<file path="src/rtl/load_store_unit.sv">
// load_store_unit: bridges the execute stage and memory_axi. Every memory access is a full,
// word-aligned word. Sub-word loads are extracted and extended here; byte and half-word
// stores are done as read-modify-write because the memory always writes all four lanes.
// Optional feature macro: LSU_MISALIGN_TRAP_EN (misaligned half/word accesses complete
// immediately with o_Misaligned set instead of being truncated to an aligned access).
// Load/store type encodings mirror the LS_TYPE_* values used by memory_axi.
module load_store_unit #(
   parameter int XLEN         = 32,
   parameter int LS_SEL_WIDTH = 3
) (
   input  logic                    i_Clock,
   input  logic                    i_Reset,
   input  logic                    i_Valid,
   input  logic [LS_SEL_WIDTH:0]   i_Load_Store_Type,
   input  logic [XLEN-1:0]         i_Addr,
   input  logic [XLEN-1:0]         i_Store_Data,
   output logic [XLEN-1:0]         o_Load_Data,
   output logic                    o_Done,
   output logic                    o_Busy,
`ifdef LSU_MISALIGN_TRAP_EN
   output logic                    o_Misaligned,
`endif
   output logic [LS_SEL_WIDTH:0]   o_Mem_Load_Store_Type,
   output logic                    o_Mem_Write_Enable,
   output logic [XLEN-1:0]         o_Mem_Addr,
   output logic [XLEN-1:0]         o_Mem_Data,
   input  logic [XLEN-1:0]         i_Mem_Data,
   input  logic                    i_Mem_Ready,
   input  logic                    i_Mem_Data_Valid
);

   localparam logic [LS_SEL_WIDTH:0] LS_TYPE_NONE = (LS_SEL_WIDTH+1)'(0);
   localparam logic [LS_SEL_WIDTH:0] LS_TYPE_LB   = (LS_SEL_WIDTH+1)'(1);
   localparam logic [LS_SEL_WIDTH:0] LS_TYPE_LH   = (LS_SEL_WIDTH+1)'(2);
   localparam logic [LS_SEL_WIDTH:0] LS_TYPE_LW   = (LS_SEL_WIDTH+1)'(3);
   localparam logic [LS_SEL_WIDTH:0] LS_TYPE_LBU  = (LS_SEL_WIDTH+1)'(4);
   localparam logic [LS_SEL_WIDTH:0] LS_TYPE_LHU  = (LS_SEL_WIDTH+1)'(5);
   localparam logic [LS_SEL_WIDTH:0] LS_TYPE_SB   = (LS_SEL_WIDTH+1)'(6);
   localparam logic [LS_SEL_WIDTH:0] LS_TYPE_SH   = (LS_SEL_WIDTH+1)'(7);
   localparam logic [LS_SEL_WIDTH:0] LS_TYPE_SW   = (LS_SEL_WIDTH+1)'(8);

   typedef enum logic [2:0] {
      S_IDLE,
      S_RD_REQ,
      S_RD_WAIT,
      S_WR_REQ,
      S_WR_WAIT,
      S_DONE
   } state_t;

   state_t                  r_State;
   logic [LS_SEL_WIDTH:0]   r_Type;
   logic [1:0]              r_Off;
   logic [XLEN-1:0]         r_Store_Data;
   logic [XLEN-1:0]         r_Load_Data;
   logic                    r_Done;
   logic                    r_Busy;
   logic [LS_SEL_WIDTH:0]   r_Mem_Type;
   logic                    r_Mem_WE;
   logic [XLEN-1:0]         r_Mem_Addr;
   logic [XLEN-1:0]         r_Mem_Data;
`ifdef LSU_MISALIGN_TRAP_EN
   logic                    r_Misaligned;
`endif

   logic                    w_In_Load;
   logic                    w_In_Store;
   logic                    w_Trap;
   logic [7:0]              w_Byte;
   logic [15:0]             w_Half;
   logic [XLEN-1:0]         w_Load_Ext;
   logic [XLEN-1:0]         w_Merge;

   // Classify the incoming request type.
   always_comb begin
      w_In_Load  = 1'b0;
      w_In_Store = 1'b0;
      case (i_Load_Store_Type)
         LS_TYPE_LB, LS_TYPE_LH, LS_TYPE_LW, LS_TYPE_LBU, LS_TYPE_LHU: w_In_Load  = 1'b1;
         LS_TYPE_SB, LS_TYPE_SH, LS_TYPE_SW:                           w_In_Store = 1'b1;
         default: ;
      endcase
   end

`ifdef LSU_MISALIGN_TRAP_EN
   // A half access on an odd byte or a word access off a word boundary is trapped.
   always_comb begin
      w_Trap = 1'b0;
      case (i_Load_Store_Type)
         LS_TYPE_LH, LS_TYPE_LHU, LS_TYPE_SH: w_Trap = i_Addr[0];
         LS_TYPE_LW, LS_TYPE_SW:              w_Trap = (i_Addr[1:0] != 2'b00);
         default: ;
      endcase
   end
`else
   assign w_Trap = 1'b0;
`endif

   // Sub-word lanes of the returned word; half select ignores off[0].
   assign w_Byte = i_Mem_Data[8*r_Off +: 8];
   assign w_Half = i_Mem_Data[16*r_Off[1] +: 16];

   // Extend the selected lane into the load result.
   always_comb begin
      w_Load_Ext = i_Mem_Data;
      case (r_Type)
         LS_TYPE_LB:  w_Load_Ext = {{(XLEN-8){w_Byte[7]}}, w_Byte};
         LS_TYPE_LBU: w_Load_Ext = {{(XLEN-8){1'b0}}, w_Byte};
         LS_TYPE_LH:  w_Load_Ext = {{(XLEN-16){w_Half[15]}}, w_Half};
         LS_TYPE_LHU: w_Load_Ext = {{(XLEN-16){1'b0}}, w_Half};
         default: ;
      endcase
   end

   // Merge the store lanes into the word read back from memory.
   always_comb begin
      w_Merge = i_Mem_Data;
      case (r_Type)
         LS_TYPE_SB: w_Merge[8*r_Off +: 8]       = r_Store_Data[7:0];
         LS_TYPE_SH: w_Merge[16*r_Off[1] +: 16]  = r_Store_Data[15:0];
         default:    w_Merge                     = r_Store_Data;
      endcase
   end

   // Transaction FSM; every output is registered and updated on the transition into a state.
   always_ff @(posedge i_Clock) begin
      if (i_Reset) begin
         r_State      <= S_IDLE;
         r_Type       <= LS_TYPE_NONE;
         r_Off        <= 2'b00;
         r_Store_Data <= '0;
         r_Load_Data  <= '0;
         r_Done       <= 1'b0;
         r_Busy       <= 1'b0;
         r_Mem_Type   <= LS_TYPE_NONE;
         r_Mem_WE     <= 1'b0;
         r_Mem_Addr   <= '0;
         r_Mem_Data   <= '0;
`ifdef LSU_MISALIGN_TRAP_EN
         r_Misaligned <= 1'b0;
`endif
      end else begin
         case (r_State)
            S_IDLE: begin
               if (i_Valid && (w_In_Load || w_In_Store)) begin
                  r_Type       <= i_Load_Store_Type;
                  r_Off        <= i_Addr[1:0];
                  r_Store_Data <= i_Store_Data;
                  if (w_Trap) begin
                     r_State     <= S_DONE;
                     r_Done      <= 1'b1;
                     r_Load_Data <= '0;
`ifdef LSU_MISALIGN_TRAP_EN
                     r_Misaligned <= 1'b1;
`endif
                  end else if (i_Load_Store_Type == LS_TYPE_SW) begin
                     r_State    <= S_WR_REQ;
                     r_Busy     <= 1'b1;
                     r_Mem_Type <= LS_TYPE_SW;
                     r_Mem_WE   <= 1'b1;
                     r_Mem_Addr <= {i_Addr[XLEN-1:2], 2'b00};
                     r_Mem_Data <= i_Store_Data;
                  end else begin
                     // Loads and sub-word stores both start with a full-word read.
                     r_State    <= S_RD_REQ;
                     r_Busy     <= 1'b1;
                     r_Mem_Type <= LS_TYPE_LW;
                     r_Mem_WE   <= 1'b0;
                     r_Mem_Addr <= {i_Addr[XLEN-1:2], 2'b00};
                  end
               end
            end
            S_RD_REQ: begin
               if (i_Mem_Ready) begin
                  r_State <= S_RD_WAIT;
               end
            end
            S_RD_WAIT: begin
               if (i_Mem_Data_Valid) begin
                  if ((r_Type == LS_TYPE_SB) || (r_Type == LS_TYPE_SH)) begin
                     r_State    <= S_WR_REQ;
                     r_Mem_Type <= LS_TYPE_SW;
                     r_Mem_WE   <= 1'b1;
                     r_Mem_Data <= w_Merge;
                  end else begin
                     r_State     <= S_DONE;
                     r_Load_Data <= w_Load_Ext;
                     r_Done      <= 1'b1;
                     r_Busy      <= 1'b0;
                     r_Mem_Type  <= LS_TYPE_NONE;
                  end
               end
            end
            S_WR_REQ: begin
               if (i_Mem_Ready) begin
                  r_State  <= S_WR_WAIT;
                  r_Mem_WE <= 1'b0;
               end
            end
            S_WR_WAIT: begin
               // Ready returning high means the memory has finished the write.
               if (i_Mem_Ready) begin
                  r_State    <= S_DONE;
                  r_Done     <= 1'b1;
                  r_Busy     <= 1'b0;
                  r_Mem_Type <= LS_TYPE_NONE;
               end
            end
            S_DONE: begin
               r_State <= S_IDLE;
               r_Done  <= 1'b0;
`ifdef LSU_MISALIGN_TRAP_EN
               r_Misaligned <= 1'b0;
`endif
            end
            default: begin
               r_State <= S_IDLE;
            end
         endcase
      end
   end

   assign o_Load_Data           = r_Load_Data;
   assign o_Done                = r_Done;
   assign o_Busy                = r_Busy;
   assign o_Mem_Load_Store_Type = r_Mem_Type;
   assign o_Mem_Write_Enable    = r_Mem_WE;
   assign o_Mem_Addr            = r_Mem_Addr;
   assign o_Mem_Data            = r_Mem_Data;
`ifdef LSU_MISALIGN_TRAP_EN
   assign o_Misaligned          = r_Misaligned;
`endif

endmodule

</file>
<file path="config.mk">
export PLATFORM = asap7
export DESIGN_NAME = load_store_unit
export DESIGN_NICKNAME = d
export VERILOG_FILES = /design/src/rtl/load_store_unit.sv
export SDC_FILE = /design/constraint.sdc
export NUM_CORES = 1
export LEC_CHECK = 0
export BUFFER_PORTS_ARGS = -buffer_cell BUFx2_ASAP7_75t_R
export CAP_MARGIN = 5
export CORE_MARGIN = 2
export CORE_UTILIZATION = 51
export CORNER = BC
export DETAILED_ROUTE_END_ITERATION = 6
export GPL_TIMING_DRIVEN = 0
export PLACE_DENSITY = 0.79
export SLEW_MARGIN = 40
export SYNTH_ARGS = -nofsm -noshare
export SYNTH_HDL_FRONTEND = slang
export SYNTH_SLANG_ARGS = --single-unit
</file>
<file path="constraint.sdc">
# times in ps, capacitances in fF
create_clock -name i_Clock -period 230 [get_ports i_Clock]
set_clock_uncertainty 20 [all_clocks]
set_input_delay 23 -clock i_Clock [delete_from_list [all_inputs] [get_ports i_Clock]]
set_output_delay 23 -clock i_Clock [all_outputs]
set_load 0.5 [all_outputs]
</file>
==> results of run 1 <==
cells in the mapped netlist (7+ instances only):
cell and instances:
NOR2x1_ASAP7_75t_R 17, AOI22x1_ASAP7_75t_R 16, OAI22x1_ASAP7_75t_R 7, AO21x1_ASAP7_75t_R 68, OR4x1_ASAP7_75t_R 9, OA31x2_ASAP7_75t_R 8
DFFHQNx1_ASAP7_75t_R 140, AND2x2_ASAP7_75t_R 35, OR2x2_ASAP7_75t_R 33, AOI221x1_ASAP7_75t_R 25, BUFx2_ASAP7_75t_R 82, OA21x2_ASAP7_75t_R 70
AOI21x1_ASAP7_75t_R 11, INVx1_ASAP7_75t_R 129, OAI21x1_ASAP7_75t_R 11, NAND2x1_ASAP7_75t_R 81, AO221x1_ASAP7_75t_R 13, OA211x2_ASAP7_75t_R 116
BUFx3_ASAP7_75t_R 11, OR3x1_ASAP7_75t_R 14, AO31x2_ASAP7_75t_R 17, AND3x1_ASAP7_75t_R 31, OR5x1_ASAP7_75t_R 8
sequential cells by signal, summed over array words and instances (netlist names):
signal,count
o_Busy,1
r_State,3
o_Mem_Write_Enable,1
r_Off,2
o_Mem_Addr,30
o_Load_Data,32
o_Mem_Load_Store_Type,2
o_Done,1
r_Type,4
o_Mem_Data,32
r_Store_Data,32
timing repair:
item / CTS / global route
resized for setup: 6 / 20
endpoints found under the hold margin: 139 / 60
hold buffers: 269 / 92
endpoints found under the setup margin: 30 / 64
setup buffers: 4 / 10
pin swaps: 4 / 4
logic make-up after synthesis:
| kind of cell | synth area share, % |
|---|---|
| DFF | 33.0 |
| xor gates and xnor gates | 0.389 |
| other | 0.0354 |
| buffers and inverters | 11.2 |
| and+or+nand+nor | 17.9 |
| AOI/OAI and AO/OA | 37.5 |
critical path: cells and delay by family, from the launching register on:
family          cells  cell delay [ps]
flops               1               47
compound gates      2               43
simple gates        2               58
buf+inv             3               56
layer usage:
layer | wire length, µm | vias to the layer above | share of wire, %
M1 | - | 4655 | -
M2 | 1290 | 6526 | 29
M3 | 2210 | 1225 | 50
M4 | 666 | 268 | 15
M5 | 272 | 12 | 6.1
M6 | 8 | 0 | 0.18
M7 | 0 | - | 0
power by group:
part	switching [mW]	internal [mW]
Clock	0.494	0.475
Combinational	0.593	0.574
Sequential	0.0617	1.06
worst max-delay path by stage:
stage / start / slack [ps] / to
after floorplan: r_State[2]$_SDFFE_PP0P_ / 8 / o_Mem_Data[17]$_SDFFE_PP0P_
after global placement: r_State[2]$_SDFFE_PP0P_ / -9 / o_Mem_Data[20]$_SDFFE_PP0P_
after detailed placement: r_State[2]$_SDFFE_PP0P_ / -10 / o_Mem_Data[23]$_SDFFE_PP0P_
after CTS: r_Off[1]$_SDFFE_PP0P_ / 0.08 / o_Load_Data[23]$_SDFFE_PP0P_
after global routing: r_State[2]$_SDFFE_PP0P_ / -7 / o_Load_Data[3]$_SDFFE_PP0P_
final: r_State[2]$_SDFFE_PP0P_ / -5 / o_Load_Data[3]$_SDFFE_PP0P_
cell type report:
cell class                      count  share of cell area, %
Sequential cell                   140                   23.1
Tie cell                            3                 0.0742
Clock buffer                       17                   1.90
Clock inverter                     15                   1.82
Timing Repair Buffer              578                   24.0
Inverter                          132                   3.33
Tap cell                          114                   1.88
Buffer                             99                   4.74
Multi-Input combinational cell    614                   39.1
==> flow_results.org, run 1 <==
** Run status
- The flow ran to the end, but the final reports show violations.
- The final reports fail on negative hold slack, negative setup slack.

** GRT
- The total overflow left after global routing is 0.
- The first global-routing pass estimated 6.10 mm of wire.
- Global routing used 5.19% of the available M4 tracks.
- M3 demand-to-capacity share in global routing :: 26.4%
- GRT Overall Usage :: 12.5%
- Most congested layer reported by global routing :: M3
- Largest net degree at the start of global routing :: 17
- The number of global-route vias before repair is 10.9k.
- Global routing consumed, on the M2 layer, 24.9% of the routing resources.

** Finish
- After the flow finishes, the layout carries non-filler instances totaling 1712.
- Most used cells in the layout excluding fill and tap cells :: BUFx2_ASAP7_75t_R (633), DFFHQNx1_ASAP7_75t_R (138), INVx1_ASAP7_75t_R (128)
- Share of post-route cells with drive strength above 1 :: 62.8%
- Number of fill cells :: 1014
- Leaving out fill and tap cells, the most frequent cell in the layout is BUFx2_ASAP7_75t_R.
- Diode count :: 0
- At the end of the flow, the number of nets in the layout was 1690.
- From synthesis to final layout, the design area changed by 42.9%.
- Finished layout cell area :: 177 µm²
- Area of combinational cells with multiple inputs :: 69.2 µm²
- Sequential cell area in the final layout :: 40.9 µm²
- Once layout is complete, the utilization of the core stands at 74.1%.

** Floorplanning
- Core footprint :: 239 µm²
- Height of the chip :: 19.6 µm
- I/O pin count :: 208
- The die covers 383 µm².
- Num rows :: 57
- Initial cell density of the core :: 51.9%
- Die X :: 19.6 µm

** Routing
- Final routed wire length divided by cell count :: 2.60 µm
- Post-detailed-route via-to-cell ratio :: 7.41
- The pre-antenna-repair detailed-routing pass consisted of 4 iterations.
- Antenna-violating nets left :: 0
- After detailed routing, the total wire length is 4.45 mm.
- Summing over every cut layer, the via total after detailed routing is 12.7k.
- After the first detailed-routing iteration, the DRC count stood at 412.
- Post-route DRC violation count :: 0

** Min path
- Path class of the lowest-slack min-delay path :: in2reg
- In this run the most critical hold path is launched from i_Load_Store_Type[2].
- The path with the worst hold slack has its endpoint at r_Type[2]$_SDFFE_PP0P_.
- Counting instances, the worst hold path has a depth of 5.

** Clock tree
- Maximum count of clock buffers along a single path :: 2
- Worst skew pair latency :: 68 ps
- Clock root buffer :: BUFx4_ASAP7_75t_R
- TritonCTS created 17 clock buffers.
- TritonCTS clock tree :: done
- Clock tree synthesis found a total of 140 sinks.
- The H-tree generated during clock tree synthesis spans 4 levels.
- Clock transition at the registers of the reported paths :: 14 ps

** Synth
- After synthesis the cells add up to 124 µm².
- DFFHQNx1_ASAP7_75t_R takes more of the synthesized area than any other cell.
- Synthesized instance count :: 986
- Warnings, synthesis :: 1
- After synthesis, the mean cell area works out to 0.125 µm².
- Part of the Yosys area used for sequential elements :: 33.0%
- Fraction of synthesized cell area taken by the top area cell type :: 33.0%
- Count of state elements after synthesis :: 140
- Cell variety after synth :: 39
- Top cells by area, synth :: DFFHQNx1_ASAP7_75t_R (33%), OA211x2_ASAP7_75t_R (11%), OA21x2_ASAP7_75t_R (5.8%), NAND2x1_ASAP7_75t_R (5.7%), BUFx2_ASAP7_75t_R (4.8%)
- Most frequently used flop master after synthesis :: DFFHQNx1_ASAP7_75t_R
- Counting flops with an async set or reset pin after synthesis yields a share of 0%.

** Critical path
- The worst setup path is captured at a register.
- Crit path max-delay cell type :: DFFHQNx1_ASAP7_75t_R
- STA puts the critical path data required time at 271 ps.
- The worst register-to-register path has a setup slack of -5 ps.
- Data arrives at the worst endpoint at 277 ps.
- By startpoint and endpoint, the worst setup path is classified as reg2reg.
- Worst stage delay on the critical path :: 47 ps
- Worst R2R Start :: r_State[2]$_SDFFE_PP0P_
- Cells on worst reg2reg path :: 7
- Walking the worst path, the cells encountered are INVx1 > OR3x1 > BUFx3 > OR3x2 > BUFx6f > AO221x1 > OA21x2.
- In this run the critical register-to-register path is captured at o_Load_Data[3]$_SDFFE_PP0P_.
- In this run the worst path has a maximum fanout of 10.
- The worst setup path is launched from a register.

** Place
- Post-placement setup slack :: -9.52 ps
- DP Area :: 142 µm²
- Total half-perimeter wirelength after legalization and detailed placement :: 2.92 mm
- Gp weighted congestion :: 0.622
- After detailed placement, the design holds a cell count of 1305.
- Number of buffer cells added on primary ports :: 203

** STA
- Final worst setup slack :: -5.33 ps
- For the pin with the worst max-slew slack, the measured transition is 74.1 ps.
- For the final routed database, the setup TNS stands at -24.7 ps.
- RSZ-0062 raised after global routing :: true
- The final-report max-slew violation count was 0.
- Headroom to the max-slew limit :: 76.8%
- Setup violations remaining at the end of the flow were counted as 13.
- For the finished layout, the period the worst path requires is 235 ps.
- Max Fclk :: 4.25 GHz
- In the finished design, the share of the clock period the worst path needs comes to 102%.
- Post-Route Hold Slack :: -1.00 ps
- Total count of hold-check failures in the final report :: 3

** Run
- Maximum capacitance violations :: 0

** Power and ir drop
- Power per cell area :: 18400 nW/µm²
- PnR Total Power :: 3.26 mW
- Leakage component of the power :: 116 nW
- Max VDD drop :: 7330 µV
(Power assumes the default switching activity.)
==> run 2: changes to the inputs <==
--- a/config.mk
+++ b/config.mk
@@ -11,7 +11,7 @@
 export CORE_UTILIZATION = 51
 export CORNER = BC
 export DETAILED_ROUTE_END_ITERATION = 6
-export GPL_TIMING_DRIVEN = 0
+export GPL_TIMING_DRIVEN = 1
 export PLACE_DENSITY = 0.79
 export SLEW_MARGIN = 40
 export SYNTH_ARGS = -nofsm -noshare
==> flow_results.org, run 2 (synthesis results as in run 1) <==
** Run status
- The run finished, with violations left.
- Failing checks :: negative setup slack

** Floorplanning
- In this run the count of I/O pins placed on the die edge is 208.
- Die ar. :: 383 µm²
- The floorplan step defined a core boundary enclosing 239 µm².
- The die is 19.6 µm wide.
- Initial cell density of the core :: 51.9%
- In this run the vertical extent of the chip is 19.6 µm.
- Num rows :: 57

** Power and ir drop
- In this run the static leakage power is 119 nW.
- IR analysis of the VDD net gives a maximum drop of 7670 µV.
- Power per cell area :: 18900 nW/µm²
- PnR Total Power :: 3.34 mW

** Clock tree
- Clock-pin slew was measured on the worst setup and hold paths at 16 ps.
- Maximum count of clock buffers along a single path :: 2
- In this run, CTS created clock tree buffers numbering 17.
- Clock tree synthesis selected as its root buffer the cell BUFx4_ASAP7_75t_R.
- Number of H-tree branching levels :: 4
- TritonCTS clock tree :: done
- Number of sinks driven by the clock tree :: 140
- Clock latency on the worst-skew pair, taken at its later pin, is 65 ps.

** Finish
- At the end of the flow, the number of nets in the layout was 1659.
- Most used cells in the layout excluding fill and tap cells :: BUFx2_ASAP7_75t_R (561), DFFHQNx1_ASAP7_75t_R (138), INVx1_ASAP7_75t_R (128)
- Measured on the finished design, the core utilization comes to 74.2%.
- The number of antenna diodes in the final layout is 0.
- The filler cells instantiated in the layout total 966.
- The library cell used most frequently in the layout, excluding fill and tap cells, is BUFx2_ASAP7_75t_R.
- In the final layout, the share of cells above drive strength 1 is 62.1%.
- Area of combinational cells with multiple inputs :: 69.5 µm²
- Finished layout cell area :: 177 µm²
- After the flow finishes, the layout carries non-filler instances totaling 1681.
- From synthesis to final layout, the design area changed by 43.0%.
- Sequential cell area in the final layout :: 40.9 µm²

** Routing
- Wire length on M2 :: 1.23 mm
- For this run, the detailed router's first-pass iteration total came to 4.
- In the routed layout, each cell is associated on average with a via count of 7.64.
- Wire length reported by the detailed router :: 4.37 mm
- The routed design uses 2.18 mm of M3 wire.
- The routed layout has 12.8k vias.
- In this run the remaining antenna-violating nets after routing total 0.
- The detailed router finished its first iteration with 374 violations.
- Post-route DRC violation count :: 0
- Summed over all nets, wire length on M4 after detailed routing comes to 616 µm.
- Final routed wire length divided by cell count :: 2.60 µm

** Critical path
- Crit path capture :: r_Store_Data[10]$_SDFFE_PP0P_
- The critical path goes through BUFx6f > AND3x4 > BUFx6f > NAND3x2 > BUFx3 > BUFx4f > NAND2x1 > OA211x2 > BUFx2.
- Data arrives at the worst endpoint at 272 ps.
- STA classifies the critical path endpoint as a register.
- Worst stage delay on the critical path :: 42 ps
- Cells on worst reg2reg path :: 9
- STA classifies the critical path startpoint as a register.
- The critical path starts at r_State[2]$_SDFFE_PP0P_.
- The worst register-to-register path begins at r_State[2]$_SDFFE_PP0P_.
- Crit path max-delay cell type :: DFFHQNx1_ASAP7_75t_R
- STA puts the critical path data required time at 270 ps.
- Endpoint of the most critical register-to-register path :: r_Store_Data[10]$_SDFFE_PP0P_
- Maximum fanout along the worst path :: 7
- R2R setup slack :: -2 ps
- The cell that appears most often on the critical path is BUFx6f_ASAP7_75t_R.
- The critical path is of the reg2reg type.

** GRT
- GRT Overall Usage :: 11.7%
- The first global-routing pass estimated 5.80 mm of wire.
- Summed over all layers, the global routing overflow is 0.
- Entering global routing, the biggest net connects 74 pins.
- The number of global-route vias before repair is 10.8k.

** STA
- In the post-route analysis, the smallest setup slack over all paths is -1.72 ps.
- Post-Route Hold Slack :: 0.685 ps
- The final critical path takes up 101% of the cycle.
- Final setup violation count :: 4
- Based on the critical path, the design can be clocked at up to 4.32 GHz.
- Subtracting the final worst setup slack from the clock period gives 232 ps.
- Setup repair after global routing could not meet its margin everywhere.
- Headroom to the max-slew limit :: 60.6%
- The final-report max-slew violation count was 0.
- Total count of hold-check failures in the final report :: 0
- For the pin with the worst max-slew slack, the measured transition is 126 ps.

** Min path
- The worst hold path belongs to the class in2reg.
- The worst hold path was traced through 6 stages.

** Place
- Once detailed placement completed, the half-perimeter wirelength came to 2.59 mm.
- Number of cells after detailed placement :: 1271
- Buffers placed on the I/O ports in this run total 204.
- DP Area :: 141 µm²
- The congestion estimate from routability-driven global placement came to 0.589.

** Run
- The tool flagged a number of max-cap violations equal to 0.
==> run 2: changes by cell type in the layout (fill, tap and decap cells not counted), moves of 2 or more <==
cell and delta:
BUFx2_ASAP7_75t_R -72, BUFx6f_ASAP7_75t_R +23, BUFx3_ASAP7_75t_R +16, INVx5_ASAP7_75t_R +4
INVx3_ASAP7_75t_R -2, INVx8_ASAP7_75t_R -2
==> run 2: where the power goes <==
part | total, mW | switching (mW) | leakage (nW) | internal [mW]
sequential | 1.13 | 0.0664 | 23.0 | 1.06
combinational | 1.24 | 0.603 | 91.1 | 0.637
clock | 0.973 | 0.499 | 4.73 | 0.475
==> run 2: area by class of cell <==
| type | count | area share [%] |
|---|---|---|
| Tap cell | 114 | 1.88 |
| Timing Repair Buffer | 645 | 28.6 |
| Clock buffer | 17 | 1.90 |
| Sequential cell | 140 | 23.1 |
| Multi-Input combinational cell | 615 | 39.3 |
| Tie cell | 3 | 0.0742 |
| Clock inverter | 15 | 1.85 |
| Inverter | 132 | 3.34 |
==> run 2: metal layers <==
layer / vias to the layer above / track usage (%)
M6: 0 / 0
M3: 1334 / 24.9
M5: 2 / 4.75
M4: 294 / 3.66
M7: - / 0.0878
M2: 6612 / 23.3
M1: 4594 / -
==> run 2: how the worst min path moves through the flow <==
stage / to / slack, ps / startpoint
floorplan: o_Load_Data[10]$_SDFFE_PP0P_ / 9 / i_Mem_Data[10]
global placement: o_Done$_SDFFE_PP0P_ / 21 / o_Done$_SDFFE_PP0P_
detailed placement: o_Done$_SDFFE_PP0P_ / 20 / o_Done$_SDFFE_PP0P_
CTS: o_Mem_Addr[22]$_SDFFE_PP0P_ / -25 / i_Addr[22]
global route: o_Load_Data[27]$_SDFFE_PP0P_ / -1 / i_Mem_Data[27]
finish: o_Load_Data[27]$_SDFFE_PP0P_ / 0.7 / i_Mem_Data[27]
==> run 2: critical path, delay by kind of cell (launching register included) <==
kind                   cells  cell delay (ps)
AO/OA/AOI/OAI              1               28
buffers and inverters      5               84
flip-flops                 1               42
AND/OR/NAND/NOR            3               49
==> run 2: stage by stage <==
step	worst slack (ps)	TNS, ps
6_report	-1.72	-4.09
5_1_grt	-5.22	-28.8
4_1_cts	3.16	0
3_5_place_dp	7.40	0
3_3_place_gp	10.2	0
2_1_floorplan	8.39	0
==> run 2: timing repair <==
action	4_1_cts	5_1_grt
hold buffers	261	95
endpoints found under the setup margin	0	78
setup buffers	0	14
endpoints found under the hold margin	140	72
resized for setup	0	23
==> run 3: changes to the inputs <==
--- a/config.mk
+++ b/config.mk
@@ -8,11 +8,11 @@
 export BUFFER_PORTS_ARGS = -buffer_cell BUFx2_ASAP7_75t_R
 export CAP_MARGIN = 5
 export CORE_MARGIN = 2
-export CORE_UTILIZATION = 51
+export CORE_UTILIZATION = 60
 export CORNER = BC
 export DETAILED_ROUTE_END_ITERATION = 6
 export GPL_TIMING_DRIVEN = 1
-export PLACE_DENSITY = 0.79
+export PLACE_DENSITY = 0.87
 export SLEW_MARGIN = 40
 export SYNTH_ARGS = -nofsm -noshare
 export SYNTH_HDL_FRONTEND = slang
==> constraint.sdc (replaced) <==
# times in ps, capacitances in fF
create_clock -name i_Clock -period 280 [get_ports i_Clock]
set_clock_uncertainty 20 [all_clocks]
set_input_delay 28 -clock i_Clock [delete_from_list [all_inputs] [get_ports i_Clock]]
set_output_delay 28 -clock i_Clock [all_outputs]
set_load 0.5 [all_outputs]
==> flow_results.org, run 3 (synthesis results as in run 1) <==
** Critical path
- Worst setup EP type :: register
- Endpoint of the most critical register-to-register path :: o_Load_Data[15]$_SDFFE_PP0P_
- Dominant cell type by count on the critical path :: BUFx2_ASAP7_75t_R
- STA classifies the critical path startpoint as a register.
- Total buffers and inverters traversed by the critical path :: 3
- Worst stage delay on the critical path :: 57 ps
- The critical path is of the reg2reg type.
- For this design, the slowest cell found on the critical path is DFFHQNx1_ASAP7_75t_R.
- In this run the register-to-register setup slack is 2 ps.
- Counting cells, the worst reg-to-reg path comes to 8.
- In this run the critical register-to-register path is launched from r_Type[0]$_SDFFE_PP0P_.
- Along the worst path, the maximum fanout reaches 16.
- Data on the critical path is required at its endpoint by 315 ps.
- CP arrival :: 313 ps
- Crit path cell chain :: NAND2x1 > NOR2x1 > OAI21x1 > BUFx3 > AOI22x1 > BUFx2 > AOI221x1 > BUFx2
- The cell family contributing the most delay on the critical path is buffers and inverters.

** Routing
- Post-detailed-route via-to-cell ratio :: 7.75
- Detailed-route via count :: 12.2k
- Wire length reported by the detailed router :: 4.03 mm
- Antenna-violating nets left :: 0
- In the routed design, unresolved DRC markers number 0.
- The first detailed-routing pass ran for 4 iterations.
- After detailed routing, the average wire length per cell comes to 2.57 µm.
- Drt initial violations :: 342

** STA
- On the final layout, the worst hold slack is 1.56 ps.
- After layout, the worst path uses 99.4% of the clock period.
- Max Fclk :: 3.59 GHz
- Final setup violation count :: 0
- The final hold violation count came to 0.
- Headroom to the max-slew limit came out at 71.5%.
- Setup slack on the critical path of the routed design comes to 1.57 ps.
- The final-report max-slew violation count came to 0.
- Setup total negative slack on the finished layout was measured at 0 ps.
- The worst path needs 278 ps of the cycle, external delays included.
- Worst slew pin tran :: 91.3 ps

** GRT
- GRT Overall Usage :: 13.1%
- The number of global-route vias before repair is 10.6k.
- The first global-routing pass estimated 5.73 mm of wire.
- Entering global routing, the biggest net connects 66 pins.
- Total overflow reported by the global router :: 0

** Clock tree
- Clock root buffer :: BUFx4_ASAP7_75t_R
- No sink is reached through more buffers than the 2 on the longest clock path.
- The tree built by TritonCTS fans out to 140 sinks.
- The number of hold buffers added after CTS was 255.
- For the worst-skew pair, the clock arrives at the later sink with an insertion delay of 63 ps.
- Clock tree synthesis inserted a total of 17 buffers.
- In this run, post-CTS repair resized a total of 0 instances.
- Number of H-tree branching levels :: 4
- TritonCTS built the clock tree.
- Setup Fix Bufs, Post-CTS :: 0
- Clock-pin slew was measured on the worst setup and hold paths at 13 ps.

** Finish
- Diode count :: 0
- # nets final :: 1556
- Share of post-route cells with drive strength above 1 :: 59.2%
- Number of fill cells :: 801
- In the layout the commonest cells are BUFx2_ASAP7_75t_R (507), DFFHQNx1_ASAP7_75t_R (139), INVx1_ASAP7_75t_R (128).
- Most common library cell in the layout ignoring fill and taps :: BUFx2_ASAP7_75t_R
- Area delta synth->final :: 33.8%
- Cells fill 82.7% of the core in the end.

** Floorplanning
- Core footprint :: 200 µm²
- For this design the top-level I/O count stands at 208.
- The die is 18.4 µm wide.
- After floorplanning, the core was divided into 52 placement rows.
- Die ar. :: 337 µm²
- Height of the chip :: 18.4 µm
- Once the floorplan was initialized, standard cells occupied 61.8% of the core.

** Min path
- Hold EP :: o_Mem_Data[7]$_SDFFE_PP0P_
- Hold path start :: i_Store_Data[7]
- Path class of the lowest-slack min-delay path :: in2reg
- Along the worst hold path, the cell count comes to 5.

** Power and ir drop
- Net switching is 33.3% of the power.
- Max VDD drop :: 6530 µV
- Of the total power, combinational logic draws 33.7%.
- The design draws 2.67 mW.
- In this run the static leakage power is 108 nW.
- Power spread over the standard cell area amounts to 16100 nW/µm².
- The share of total power dissipated in the clock network is 31.3%.
- In this run the power spent charging and discharging nets is 0.888 mW.
- The share of total power dissipated in sequential elements is 35.0%.
- Cell-internal power :: 1.78 mW

** Run status
- The run finished with clean final reports.

** Place
- Number of buffer cells added on primary ports :: 204
- Gp weighted congestion :: 0.600
- Post-placement setup slack :: 39.7 ps
- The wire-length estimate of the detail-placed layout is 2.47 mm.

** Run
- Across the run, the number of max-cap violations was 0.
-- run 3: cell count changes in the layout (fill, tap and decap cells not counted), sizes merged --
cell / previous run / this run
BUF: 662 / 562
CKINVDC: 7 / 1
INV: 140 / 144
NAND3: 5 / 4
-- run 3: how the worst max path moves through the flow --
stage                                       start                            to  slack, ps  cells after the start
after floorplan           r_State[2]$_SDFFE_PP0P_   o_Mem_Data[17]$_SDFFE_PP0P_         58                      7
after global placement    r_State[1]$_SDFFE_PP0P_  o_Load_Data[31]$_SDFFE_PP0P_         41                      6
after detailed placement  r_State[1]$_SDFFE_PP0P_  o_Load_Data[19]$_SDFFE_PP0P_         40                      6
after CTS                  r_Type[0]$_SDFFE_PP0P_  o_Load_Data[15]$_SDFFE_PP0P_         16                      8
after global routing       r_Type[0]$_SDFFE_PP0P_  o_Load_Data[15]$_SDFFE_PP0P_         -1                      8
final                      r_Type[0]$_SDFFE_PP0P_  o_Load_Data[15]$_SDFFE_PP0P_          2                      8
-- run 3: cell type report --
class                           instances  area, µm²  area share, %
Tie cell                                3      0.131         0.0793
Timing Repair Buffer                  543       40.8           24.6
Clock inverter                         13       1.46          0.881
Tap cell                              104       3.03           1.83
Clock buffer                           19       4.24           2.56
Multi-Input combinational cell        614       69.2           41.8
Inverter                              132       5.89           3.56
Sequential cell                       140       40.8           24.7
-- run 3: power by group through the flow --
| stage | Clock (mW) | Sequential, mW | Combinational (mW) |
|---|---|---|---|
| floorplan | 0 | 0.940 | 0.603 |
| global placement | 0 | 0.955 | 0.730 |
| detailed placement | 0 | 0.956 | 0.735 |
| CTS | 0.826 | 0.932 | 0.854 |
| global route | 0.855 | 0.937 | 0.923 |
| finish | 0.836 | 0.935 | 0.899 |
-- run 3: worst reg2reg max path: cells and delay by family (launching register included) --
| kind | cells | stage delay [ps] |
|---|---|---|
| compound gates | 3 | 70 |
| simple gates | 2 | 45 |
| buf+inv | 3 | 79 |
| flops | 1 | 57 |
-- run 3: through the flow --
stage	instance area, µm²	std cells
5_1_grt	166	1568
3_5_place_dp	138	1233
6_report	166	1568
2_1_floorplan	124	988
4_1_cts	162	1520
3_3_place_gp	138	1233
-- run 3: metal layers --
| layer | global-route usage [%] | up-vias | share of wire (%) | routed length [µm] |
|---|---|---|---|---|
| M7 | 0 | - | 0.074 | 3 |
| M6 | 0 | 2 | 0.12 | 5 |
| M5 | 5.66 | 6 | 6.2 | 249 |
| M4 | 4.80 | 241 | 14 | 572 |
| M3 | 27.0 | 1234 | 50 | 2010 |
| M2 | 26.4 | 6290 | 30 | 1190 |
| M1 | - | 4386 | - | - |
